<file path="config.mk">
export PLATFORM = ihp-sg13g2
export DESIGN_NAME = cpu_controller
export DESIGN_NICKNAME = d
export VERILOG_FILES = /design/src/rtl/cpu_pkg.sv /design/src/rtl/cpu_controller_pc_unit.sv /design/src/rtl/cpu_controller.sv
export SDC_FILE = /design/constraint.sdc
export NUM_CORES = 1
export LEC_CHECK = 0
export ABC_CLOCK_PERIOD_IN_PS = 3000
export BUFFER_PORTS_ARGS = -buffer_cell sg13g2_buf_2
export CAP_MARGIN = 20
export CORE_MARGIN = 30
export CORE_UTILIZATION = 45
export CTS_CLUSTER_SIZE = 4
export DETAILED_ROUTE_END_ITERATION = 10
export PLACE_DENSITY = 0.83
export SKIP_CTS_REPAIR_TIMING = 1
export SYNTH_ARGS = -nofsm -noshare
export SYNTH_HDL_FRONTEND = slang
export SYNTH_SLANG_ARGS = --single-unit
</file>
<file path="constraint.sdc">
create_clock -name clk -period 3 [get_ports clk]
set_clock_uncertainty 0.2 [all_clocks]
set_input_delay 0.45 -clock clk [delete_from_list [all_inputs] [get_ports clk]]
set_output_delay 0.45 -clock clk [all_outputs]
set_load 0.05 [all_outputs]
</file>
<file path="src/rtl/cpu_pkg.sv">
// Shared opcode, state and PSR definitions for the Tetris CPU controller.
package cpu_pkg;

    typedef enum logic [1:0] {
        ST_FETCH   = 2'd0,
        ST_DECODE  = 2'd1,
        ST_EXECUTE = 2'd2,
        ST_HALT    = 2'd3
    } state_t;

    localparam logic [3:0] OP_ADD  = 4'h0;
    localparam logic [3:0] OP_SUB  = 4'h1;
    localparam logic [3:0] OP_CMP  = 4'h2;
    localparam logic [3:0] OP_AND  = 4'h3;
    localparam logic [3:0] OP_OR   = 4'h4;
    localparam logic [3:0] OP_XOR  = 4'h5;
    localparam logic [3:0] OP_SHL  = 4'h6;
    localparam logic [3:0] OP_LUI  = 4'h7;
    localparam logic [3:0] OP_BEQ  = 4'h8;
    localparam logic [3:0] OP_BNE  = 4'h9;
    localparam logic [3:0] OP_JMP  = 4'hA;
    localparam logic [3:0] OP_HALT = 4'hF;

    localparam int PSR_Z = 4;
    localparam int PSR_C = 3;
    localparam int PSR_F = 2;
    localparam int PSR_L = 1;
    localparam int PSR_N = 0;

    // Datapath ops that write a register; CMP only updates flags.
    function automatic logic op_writes_reg(input logic [3:0] op);
        return (op <= OP_LUI) && (op != OP_CMP);
    endfunction

endpackage

</file>
<file path="src/rtl/cpu_controller_pc_unit.sv">
// Program counter: pc+1 or pc+1+sext(disp8) when i_ld, modulo 2^PC_W.
module pc_unit #(
    parameter int              PC_W     = 16,
    parameter logic [PC_W-1:0] RESET_PC = '0
) (
    input  logic            clk,
    input  logic            reset_n,
    input  logic            i_ld,
    input  logic            i_taken,
    input  logic [7:0]      i_disp8,
    output logic [PC_W-1:0] o_pc
);

    logic [PC_W-1:0] r_pc;
    logic [PC_W-1:0] w_disp;
    logic [PC_W-1:0] w_pc_nxt;

    assign w_disp   = i_taken ? {{(PC_W-8){i_disp8[7]}}, i_disp8} : '0;
    assign w_pc_nxt = r_pc + PC_W'(1) + w_disp;

    always_ff @(posedge clk or negedge reset_n) begin
        if (!reset_n) begin
            r_pc <= RESET_PC;
        end else if (i_ld) begin
            r_pc <= w_pc_nxt;
        end
    end

    assign o_pc = r_pc;

endmodule

</file>
<file path="src/rtl/cpu_controller.sv">
// Fetch/decode/execute sequencer: 3 cycles per instruction plus one per imem stall cycle.
// Fetch holds imem_req until imem_valid; CPU_CTRL_SINGLE_STEP_EN gates each fetch on a step press.
module cpu_controller
    import cpu_pkg::*;
#(
    parameter int              PC_W     = 16,
    parameter logic [PC_W-1:0] RESET_PC = '0
) (
`ifdef CPU_CTRL_SINGLE_STEP_EN
    input  logic            step,
`endif
    input  logic            clk,
    input  logic            reset_n,
    output logic            imem_req,
    output logic [PC_W-1:0] imem_addr,
    input  logic [15:0]     imem_rdata,
    input  logic            imem_valid,
    output logic [3:0]      opcode,
    output logic [15:0]     addr1,
    output logic [15:0]     addr2,
    output logic            wr,
    input  logic [4:0]      psr,
    output logic [4:0]      flags,
    output logic [PC_W-1:0] pc,
    output logic            halted
);

    state_t      r_state;
    state_t      w_state_nxt;
    logic [15:0] r_ir;
    logic [3:0]  r_opcode;
    logic [15:0] r_addr1;
    logic [15:0] r_addr2;
    logic [4:0]  r_flags;
    logic        w_req_en;
    logic        w_req;
    logic        w_accept;
    logic        w_wr;
    logic        w_pc_ld;
    logic        w_taken;
    logic        w_flags_ld;
    logic [3:0]  w_op;

    assign w_op = r_ir[15:12];

`ifdef CPU_CTRL_SINGLE_STEP_EN
    logic r_step_seen;

    always_ff @(posedge clk or negedge reset_n) begin
        if (!reset_n) begin
            r_step_seen <= 1'b0;
        end else if (r_state == ST_FETCH) begin
            if (w_accept) begin
                r_step_seen <= 1'b0;
            end else if (step) begin
                r_step_seen <= 1'b1;
            end
        end
    end

    assign w_req_en = r_step_seen | step;
`else
    assign w_req_en = 1'b1;
`endif

    always_ff @(posedge clk or negedge reset_n) begin
        if (!reset_n) begin
            r_state <= ST_FETCH;
        end else begin
            r_state <= w_state_nxt;
        end
    end

    always_comb begin
        w_state_nxt = r_state;
        w_req       = 1'b0;
        w_accept    = 1'b0;
        w_wr        = 1'b0;
        w_pc_ld     = 1'b0;
        w_taken     = 1'b0;
        w_flags_ld  = 1'b0;
        case (r_state)
            ST_FETCH: begin
                w_req    = w_req_en;
                w_accept = w_req_en & imem_valid;
                if (w_accept) begin
                    w_state_nxt = ST_DECODE;
                end
            end
            ST_DECODE: begin
                w_state_nxt = ST_EXECUTE;
            end
            ST_EXECUTE: begin
                w_state_nxt = ST_FETCH;
                w_pc_ld     = 1'b1;
                w_wr        = op_writes_reg(w_op);
                w_flags_ld  = (w_op <= OP_LUI);
                case (w_op)
                    OP_BEQ:  w_taken = r_flags[PSR_Z];
                    OP_BNE:  w_taken = ~r_flags[PSR_Z];
                    OP_JMP:  w_taken = 1'b1;
                    OP_HALT: begin
                        w_state_nxt = ST_HALT;
                        w_pc_ld     = 1'b0;
                    end
                    default: w_taken = 1'b0;
                endcase
            end
            default: w_state_nxt = ST_HALT;
        endcase
    end

    always_ff @(posedge clk or negedge reset_n) begin
        if (!reset_n) begin
            r_ir     <= '0;
            r_opcode <= '0;
            r_addr1  <= '0;
            r_addr2  <= '0;
            r_flags  <= '0;
        end else begin
            if (w_accept) begin
                r_ir <= imem_rdata;
            end
            // Branch/NOP/HALT leave the datapath select lines untouched.
            if (r_state == ST_DECODE && w_op <= OP_LUI) begin
                r_opcode <= w_op;
                r_addr1  <= {12'b0, r_ir[11:8]};
                r_addr2  <= (w_op == OP_LUI) ? {8'b0, r_ir[7:0]} : {12'b0, r_ir[7:4]};
            end
            if (w_flags_ld) begin
                r_flags <= psr;
            end
        end
    end

    pc_unit #(
        .PC_W     (PC_W),
        .RESET_PC (RESET_PC)
    ) u_pc_unit (
        .clk     (clk),
        .reset_n (reset_n),
        .i_ld    (w_pc_ld),
        .i_taken (w_taken),
        .i_disp8 (r_ir[7:0]),
        .o_pc    (pc)
    );

    assign imem_req  = w_req & reset_n;
    assign imem_addr = pc;
    assign wr        = w_wr & reset_n;
    assign opcode    = r_opcode;
    assign addr1     = r_addr1;
    assign addr2     = r_addr2;
    assign flags     = r_flags;
    assign halted    = (r_state == ST_HALT);

endmodule

</file>
==> results of run 1 <==
[registers in the layout, indices dropped and copies added (netlist names)]
| name | count |
|---|---|
| r_ir | 16 |
| u_pc_unit.o_pc | 16 |
| addr2 | 8 |
| flags | 5 |
| addr1 | 4 |
| opcode | 4 |
| r_state | 2 |
[path summary, 6_finish.rpt]
check,startpoint,end,slack [ps],depth (start not counted)
worst min register to register,opcode[3],opcode[3],80,1
worst min-delay path,opcode[3],opcode[3],80,1
min in group asynchronous,reset_n,flags[0],230,1
max in group asynchronous,reset_n,u_pc_unit.o_pc[4],1570,5
worst max-delay path,r_ir[13],u_pc_unit.o_pc[10],710,11
worst max register to register,r_ir[13],u_pc_unit.o_pc[10],710,11
[worst register-to-register path, delay by kind of cell, from the launching register on]
| kind | cells | stage delay [ps] |
|---|---|---|
| DFF | 1 | 230 |
| buffers and inverters | 2 | 350 |
| xor gates and xnor gates | 1 | 100 |
| AOI/OAI and AO/OA | 5 | 720 |
| and+or+nand+nor | 3 | 580 |
[synth_stat cells (all sizes together), types with 8 or more instances]
cell    number
dfrbpq      55
mux2        33
a21oi       17
xnor2       17
nor2        13
inv         13
nand2b       8
buf         45
nor3         8
nand2       21
nand3       10
o21ai       17
[area by class of cell]
type	instances	area (um^2)	area share [%]
tie cells	20	145.2	2.370
inverters	13	70.76	1.156
clock buffers	9	130.6	2.133
multi-input cells	191	2201	35.94
repair buffers	101	876.4	14.31
flip-flops and latches	55	2694	44.00
clock inverters	1	5.443	0.08889
[layout by cell type, fill, tap and decap left out, types with 14 or more instances in the layout]
| cell | n |
|---|---|
| buf_2 | 79 |
| dfrbpq_1 | 55 |
| mux2_1 | 33 |
| buf_1 | 22 |
| nand2_1 | 21 |
| tielo | 20 |
| o21ai_1 | 17 |
| xnor2_1 | 17 |
| a21oi_1 | 16 |
| inv_1 | 14 |
[stage by stage]
stage          total power [mW]  instance area [um^2]  std cells  util [%]  setup WS, ps
2_1_floorplan             2.776                  5487        324         -         868.3
3_3_place_gp              3.162                  5988        380     52.15         840.1
3_5_place_dp              3.199                  5988        380     52.15         756.5
4_1_cts                   3.463                  6124        390     53.33         743.7
5_1_grt                   3.598                  6124        390     53.33         585.9
6_report                  3.433                  6124        390     53.33         706.6
[logic make-up (layout without fill, tap and decap cells)]
kind of cell    count (synthesis)  in the layout  synth area share, %
other cells                     1             20               0.1357
xor+xnor                       19             19                5.156
buf+inv                        58            124                8.345
flops                          55             55                50.38
mux                            33             33                11.19
compound gates                 48             48                9.053
simple gates                   91             91                15.74
[per-layer routing]
| metal | vias to the layer above | wire, um | global-route usage [%] |
|---|---|---|---|
| Metal2 | 1058 | 6606 | 14.85 |
| Metal5 | - | 14 | 0 |
| Metal1 | 1208 | - | - |
| Metal3 | 68 | 4727 | 7.645 |
| Metal4 | 2 | 283 | 0 |
[report_power, final]
group	switching (mW)	internal (mW)	total, mW
registers	0.221	1.46	1.68
clock network	0.149	0.112	0.261
logic	0.978	0.508	1.49
==> metrics.txt, run 1 <==
run status completed; clock buffer count from CTS 9; via count 2336; placeable core region about 11000 um^2; CTS H-tree lvls 3; synthesized netlist cell count about 310; total congestion overflow 0; most frequent cell on the critical path o21ai_1; antenna fix cells 0; kind of start point of the critical path flip-flop; Top FF cell, synth dfrbpq_1; slowest stage cell, crit path a21o_1; Crit path buffers/inverters 2; fraction of synthesized cell area taken by the top area cell type 50.38%; transition time at the pin with the least slew margin about 370 ps; worst-skew pair later-pin latency between 200 and 250 ps; iteration-0 DRC count of the detailed router 164; Max transition margin between 80% and 90%; leading area contributor after synthesis dfrbpq_1; Setup violations, final 0; worst min-delay path class reg2reg; maximum ir drop on the vdd rail roughly 4.6 mV; Layout Area Growth over Synthesis 14.48%; CTS sink cnt 55; crit path DAT ~2200 ps; combined area of all synthesized cells ~5300 um^2; max-capacitance violation count 0; number of global-route vias before repair approximately 2300; leading post-synthesis cells by cell area dfrbpq_1 50%, mux2_1 11%, buf_1 5.7%; remaining design rule violation count 0; number of warnings reported in the yosys synthesis log 1; power density over the cells approximately 560 nW/um^2; post-synthesis average cell area between 15 and 20 um^2; die height approximately 170 um; total detailed-routing wirelength 11630 um; maximum buffer depth of the clock tree 2; sequence of cells on the critical path o21ai_1 > and4_1 > buf_1 > buf_1 > and2_1 > a21oi_2 > o21ai_1 > a21o_1 > and3_2 > o21ai_1 > xnor2_1; maximum fanout encountered on the critical timing path 8; synthesis-stage register bit count 55; number of distinct standard cells referenced by the synthesized netlist 33; io pins 100; Tmin final roughly 2300 ps; endpoint type of the worst setup path flip-flop; GRT Resource Usage Total 5.414%; die outline width around 170 um; max-slew violations 0; pins over their fanout limit 0; startpoint-to-endpoint class of the critical path reg2reg; share of the yosys chip area belonging to registers 50.38%; worst hold slack after final layout between 80 and 90 ps; vias per inst 5.990; largest net degree at the start of global routing 9; wire length of the first global-routing pass approximately 17000 um; unrepaired setup endpoints after global routing no; std cell rows 28; Post-DP HPWL between 9000 and 10000 um; tapcells inserted 0; filler cell count approximately 640; post-route fraction of the period consumed by the critical path 76.45%; quantity of I/O buffers inserted on ports approximately 80; CTS tree built; final estimated routing congestion in global placement 0.5237; longest individual stage delay on the worst path 260 ps; proportion of layout cells with a drive suffix above 1 approximately a quarter; routed wirelength normalized by instance count 29.82 um; leakage power summed over all cells ~370 nW; cell at the root of the clock tree buf_4; number of antenna violations at the first check in global routing 0; top cell family by delay on the critical path compound AO/OA/AOI/OAI gates; required arrival time at the worst endpoint a little under 3000 ps; initial standard-cell utilization of the core 46.59%; drt first pass iters 5; post-detailed-route count of antenna-violating nets 0; upper clock frequency limit between 400 and 500 MHz; Setup TNS 0 ps; hold violation count in the final report 0; die footprint roughly 29000 um^2; net total in the final layout 415; clock-pin slew of the registers on the worst-case setup and hold paths about 50 ps
(Power assumes the default switching activity.)
==> run 2, diff against run 1 <==
ABC_AREA = 1   (was not set)
ABC_CLOCK_PERIOD_IN_PS = 2300   (was 3000)
clock period = 2.3 ns   (was 3 ns; I/O delays follow)
==> metrics.txt, run 2 <==
run status completed; end-of-flow core utilization between 50% and 60%; fraction of synthesized cell area taken by the top area cell type between 50 and 60%; total detailed-routing wirelength 11500 um; initial standard-cell utilization of the core between 40% and 50%; GRT Resource Usage Total under 10%; vias per inst ~5.3; CTS sink cnt between 50 and 60; Post-DP HPWL 9444 um; leakage power summed over all cells between 300 and 400 nW; std cell rows 28; pins over their fanout limit 0; die height roughly 170 um; Setup violations, final 0; antenna fix cells 0; largest net degree at the start of global routing 9; drt first pass iters 4; power density over the cells ~270 nW/um^2; filler cell count 670; cell at the root of the clock tree buf_4; wire length of the first global-routing pass approximately 17000 um; leading area contributor after synthesis dfrbpq_1; startpoint-to-endpoint class of the critical path reg2reg; total congestion overflow 0; Seq. cell area between 2000 and 3000 um^2; cell count after placement 427; routed wirelength normalized by instance count 25.91 um; Commonest cells post-synth 55 x dfrbpq_1, 44 x buf_1, 43 x nand2_1; leading post-synthesis cells by cell area dfrbpq_1 51%, a21oi_1 6.4%, buf_1 6.1%; CTS H-tree lvls 3; final estimated routing congestion in global placement approximately 0.54; synthesis-stage register bit count 55; worst-skew pair later-pin latency 240 ps; post-route fraction of the period consumed by the critical path 95.26%; io pins 100; CTS tree built; maximum buffer depth of the clock tree 2; top library cells by usage in the layout, fill and taps aside 79 x buf_2, 52 x dfrbpq_1, 40 x nand2_1, 37 x a21oi_1, 34 x nor2_1; die outline width 168.2 um; clock buffer count from CTS 9; tapcells inserted 0; post-synthesis average cell area around 15 um^2; Top FF cell, synth dfrbpq_1; via count ~2400; net total in the final layout between 400 and 500; required arrival time at the worst endpoint approximately 2200 ps; maximum fanout encountered on the critical timing path 3; quantity of I/O buffers inserted on ports 79; clock-pin slew of the registers on the worst-case setup and hold paths roughly 50 ps; max-capacitance violation count 0; transition time at the pin with the least slew margin around 350 ps; die footprint 28300 um^2; synthesized netlist cell count approximately 350; area used by multi-input combinational logic slightly above 2000 um^2; kind of start point of the critical path flip-flop; endpoint type of the worst setup path flip-flop; combined area of all synthesized cells around 5300 um^2; maximum ir drop on the vdd rail between 2 and 3 mV; number of antenna violations at the first check in global routing 0; most common cell after layout, fill and taps aside buf_2; hold violation count in the final report 0; post-detailed-route count of antenna-violating nets 0; placeable core region between 10000 and 15000 um^2; share of the yosys chip area belonging to registers 51.12%; proportion of layout cells with a drive suffix above 1 25.90%; upper clock frequency limit around 460 MHz; number of global-route vias before repair between 2000 and 2500; iteration-0 DRC count of the detailed router a little over 100; unrepaired setup endpoints after global routing yes; number of distinct standard cells referenced by the synthesized netlist 24; Tmin final approximately 2200 ps; remaining design rule violation count 0; worst min-delay path class reg2reg; Layout Area Growth over Synthesis 16.59%; top-count cell post-synth dfrbpq_1; number of warnings reported in the yosys synthesis log 1; Final Instance Count excl. Fillers about 440; max-slew violations 0; crit path DAT about 2100 ps; Max transition margin between 80% and 90%
run 2: layer usage:
metal / track usage [%] / share of wire (%) / up-vias / routed length (um)
Metal5: 0 / 0.061 / - / 7
Metal4: 0 / 1.5 / 2 / 168
Metal3: 8.764 / 46 / 43 / 5236
Metal2: 13.07 / 53 / 1021 / 6092
Metal1: - / - / 1299 / -
run 2: logic make-up (layout without fill, tap and decap cells):
group / after synthesis / after routing / synth area share, %
simple gates: 126 / 126 / 19.62
buf+inv: 80 / 151 / 9.983
compound gates: 66 / 66 / 11.64
flops: 55 / 55 / 51.12
xor+xnor: 21 / 21 / 5.783
mux: 5 / 5 / 1.721
other cells: 1 / 20 / 0.1377
run 2: final cells by class:
| cell class | instances | area share, % |
|---|---|---|
| clock buffer | 9 | 2.126 |
| clock inverter | 1 | 0.08857 |
| inverter | 35 | 3.218 |
| multi-input combinational | 218 | 33.42 |
| sequential | 55 | 43.93 |
| tie | 20 | 2.362 |
| timing repair buffer | 106 | 14.85 |
run 2: stage by stage:
step / power, mW / setup TNS [ps] / area [um^2] / setup WS, ps / hold WS (ps)
floorplan: 1.310 / 0 / 5409 / 183.2 / 71.18
global placement: 1.334 / 0 / 5942 / 227.7 / 67.70
detailed placement: 1.335 / 0 / 5942 / 118.0 / 68.69
CTS: 1.672 / 0 / 6078 / 105.9 / 70.42
global route: 1.711 / -252.9 / 6145 / -98.24 / 56.76
finish: 1.663 / 0 / 6145 / 109.0 / 80.23
run 2: path summary, 6_finish.rpt:
check,startpoint,to,slack (ps),cells after the start
setup / recovery,flags[4],u_pc_unit.o_pc[15],110,23
hold / removal,opcode[3],opcode[3],80,1
setup reg to reg,flags[4],u_pc_unit.o_pc[15],110,23
hold reg to reg,opcode[3],opcode[3],80,1
max in group asynchronous,reset_n,r_ir[3],1060,4
min in group asynchronous,reset_n,r_ir[6],160,1
run 2: report_power, final:
group          switching, mW  total (mW)  internal [mW]
logic                 0.0590      0.0750         0.0160
registers            0.00147        1.25           1.24
clock network          0.196       0.342          0.146
total                  0.257        1.66           1.41
run 2: critical path: stages (launching register included):
cell and delay (ps):
dfrbpq_2 200, nor2_2 60, xnor2_1 170, nand3_1 180, nor2_2 100, a21oi_2 50, o21ai_1 140, nand2_1 90
nand2_2 50, nand2_2 50, nand2_2 40, nand2_2 50, nand3_1 60, nand2_2 70, nand2_2 50, nand4_1 120
nand2_2 60, nand2_2 60, nand2_2 50, nand2_2 60, nand2_2 40, nand2_2 40, nand3_1 40, nand2_1 40
==> run 3, diff against run 2 <==
ABC_AREA = not set   (was 1)
CTS_CLUSTER_DIAMETER = 80   (was not set)
==> metrics.txt, run 3 (synthesized netlist as in run 1, its figures left out) <==
most frequent cell on the critical path o21ai_1; Tmin final around 2200 ps; crit path DAT around 2100 ps; critical path launch point r_ir[13]; vias per inst 6.013; transition time at the pin with the least slew margin approximately 370 ps; remaining design rule violation count 0; Design Power approximately 4.5 mW; maximum ir drop on the vdd rail between 6 and 7 mV; tapcells inserted 0; clock buffer count from CTS 9; capturing point of the worst reg2reg path u_pc_unit.o_pc[10]; cell at the root of the clock tree buf_4; post-placement worst setup slack 2.904 ps; antenna fix cells 0; hold violation count in the final report 0; post-detailed-route count of antenna-violating nets 0; maximum buffer depth of the clock tree 2; number of global-route vias before repair around 2400; std cell rows 28; proportion of layout cells with a drive suffix above 1 about a quarter; worst-skew pair later-pin latency 240 ps; clock-pin slew of the registers on the worst-case setup and hold paths 50 ps; CTS sink cnt 55; io pins 100; endpoint type of the worst setup path flip-flop; wire length of the first global-routing pass ~17000 um; kind of start point of the critical path flip-flop; worst min-delay path class reg2reg; final estimated routing congestion in global placement ~0.53; filler cell count 637; leakage power summed over all cells roughly 360 nW; initial standard-cell utilization of the core between 40% and 50%; CTS H-tree lvls 3; net total in the final layout 421; Worst Slack Setup Final 128.4 ps; top library cells by usage in the layout, fill and taps aside 79 x buf_2, 55 x dfrbpq_1, 33 x mux2_1, 28 x buf_1, 21 x nand2_1; maximum fanout encountered on the critical timing path 8; worst hold slack after final layout 81.67 ps; iteration-0 DRC count of the detailed router ~200; max-capacitance violation count 0; unrepaired setup endpoints after global routing no; Max transition margin a little under nine tenths; total detailed-routing wirelength 11950 um; via count between 2000 and 2500; Layout Area Growth over Synthesis 15.47%; Setup violations, final 0; die outline width around 170 um; upper clock frequency limit around 460 MHz; CTS tree built; register-to-register setup slack 130 ps; source of the worst register-to-register timing path r_ir[13]; slowest stage cell, crit path and4_2; Post-DP HPWL 9868 um; run status completed; number of antenna violations at the first check in global routing 0; placeable core region 11480 um^2; hold path endpoint opcode[3]; die height between 150 and 200 um; required arrival time at the worst endpoint approximately 2200 ps; most common cell after layout, fill and taps aside buf_2; largest net degree at the start of global routing 9; longest individual stage delay on the worst path roughly 270 ps; Min-Delay Startpoint opcode[3]; number of instances on the worst hold path 1; GRT Resource Usage Total 5.555%; max-slew violations 0; drt first pass iters 4; power density over the cells ~730 nW/um^2; end-of-flow core utilization between 50% and 60%; routed wirelength normalized by instance count about 30 um; die footprint between 20000 and 30000 um^2; worst reg2reg path depth 10; quantity of I/O buffers inserted on ports between 70 and 80; total congestion overflow 0; sequence of cells on the critical path o21ai_1 > and4_2 > o21ai_1 > nor3_2 > a21oi_2 > o21ai_1 > a21o_2 > and3_2 > o21ai_1 > xnor2_1; pins over their fanout limit 0; post-route fraction of the period consumed by the critical path 94.42%; startpoint-to-endpoint class of the critical path reg2reg
## run 3: per-layer routing
metal	part of all wire [%]	wire (um)	global-route usage [%]
Metal5	0	0	0
Metal4	2.3	273	0.1885
Metal3	41	4874	8.132
Metal2	57	6804	14.67
## run 3: report_power, final
part / switching [mW] / internal (mW)
logic: 1.30 / 0.673
clock network: 0.199 / 0.146
registers: 0.277 / 1.91
## run 3: critical path, delay by kind of cell, from the launching register on
kind | cells | cell delay [ps]
compound gates | 6 | 820
simple gates | 3 | 680
xor+xnor | 1 | 110
flops | 1 | 230
## run 3: worst max-delay path by stage
stage / end / slack, ps / cells after the start
finish: u_pc_unit.o_pc[10] / 130 / 10
global route: u_pc_unit.o_pc[10] / 20 / 10
CTS: u_pc_unit.o_pc[10] / -5 / 10
detailed placement: u_pc_unit.o_pc[10] / 3 / 10
global placement: u_pc_unit.o_pc[10] / 160 / 10
floorplan: u_pc_unit.o_pc[11] / 170 / 12
## run 3: stage by stage
step	setup TNS, ps	cells	cell area, um^2
finish	0	396	6176
global route	0	396	6176
CTS	-5.111	390	6124
detailed placement	0	380	5988
global placement	0	380	5988
floorplan	0	324	5487
## run 3: layout make-up
type / instances / area (um^2) / share of cell area [%]
inverter: 13 / 70.76 / 1.146
timing repair buffer: 107 / 919.9 / 14.89
clock buffer: 9 / 130.6 / 2.115
clock inverter: 1 / 5.443 / 0.08813
sequential: 55 / 2694 / 43.63
multi-input combinational: 191 / 2210 / 35.78
tie: 20 / 145.2 / 2.350
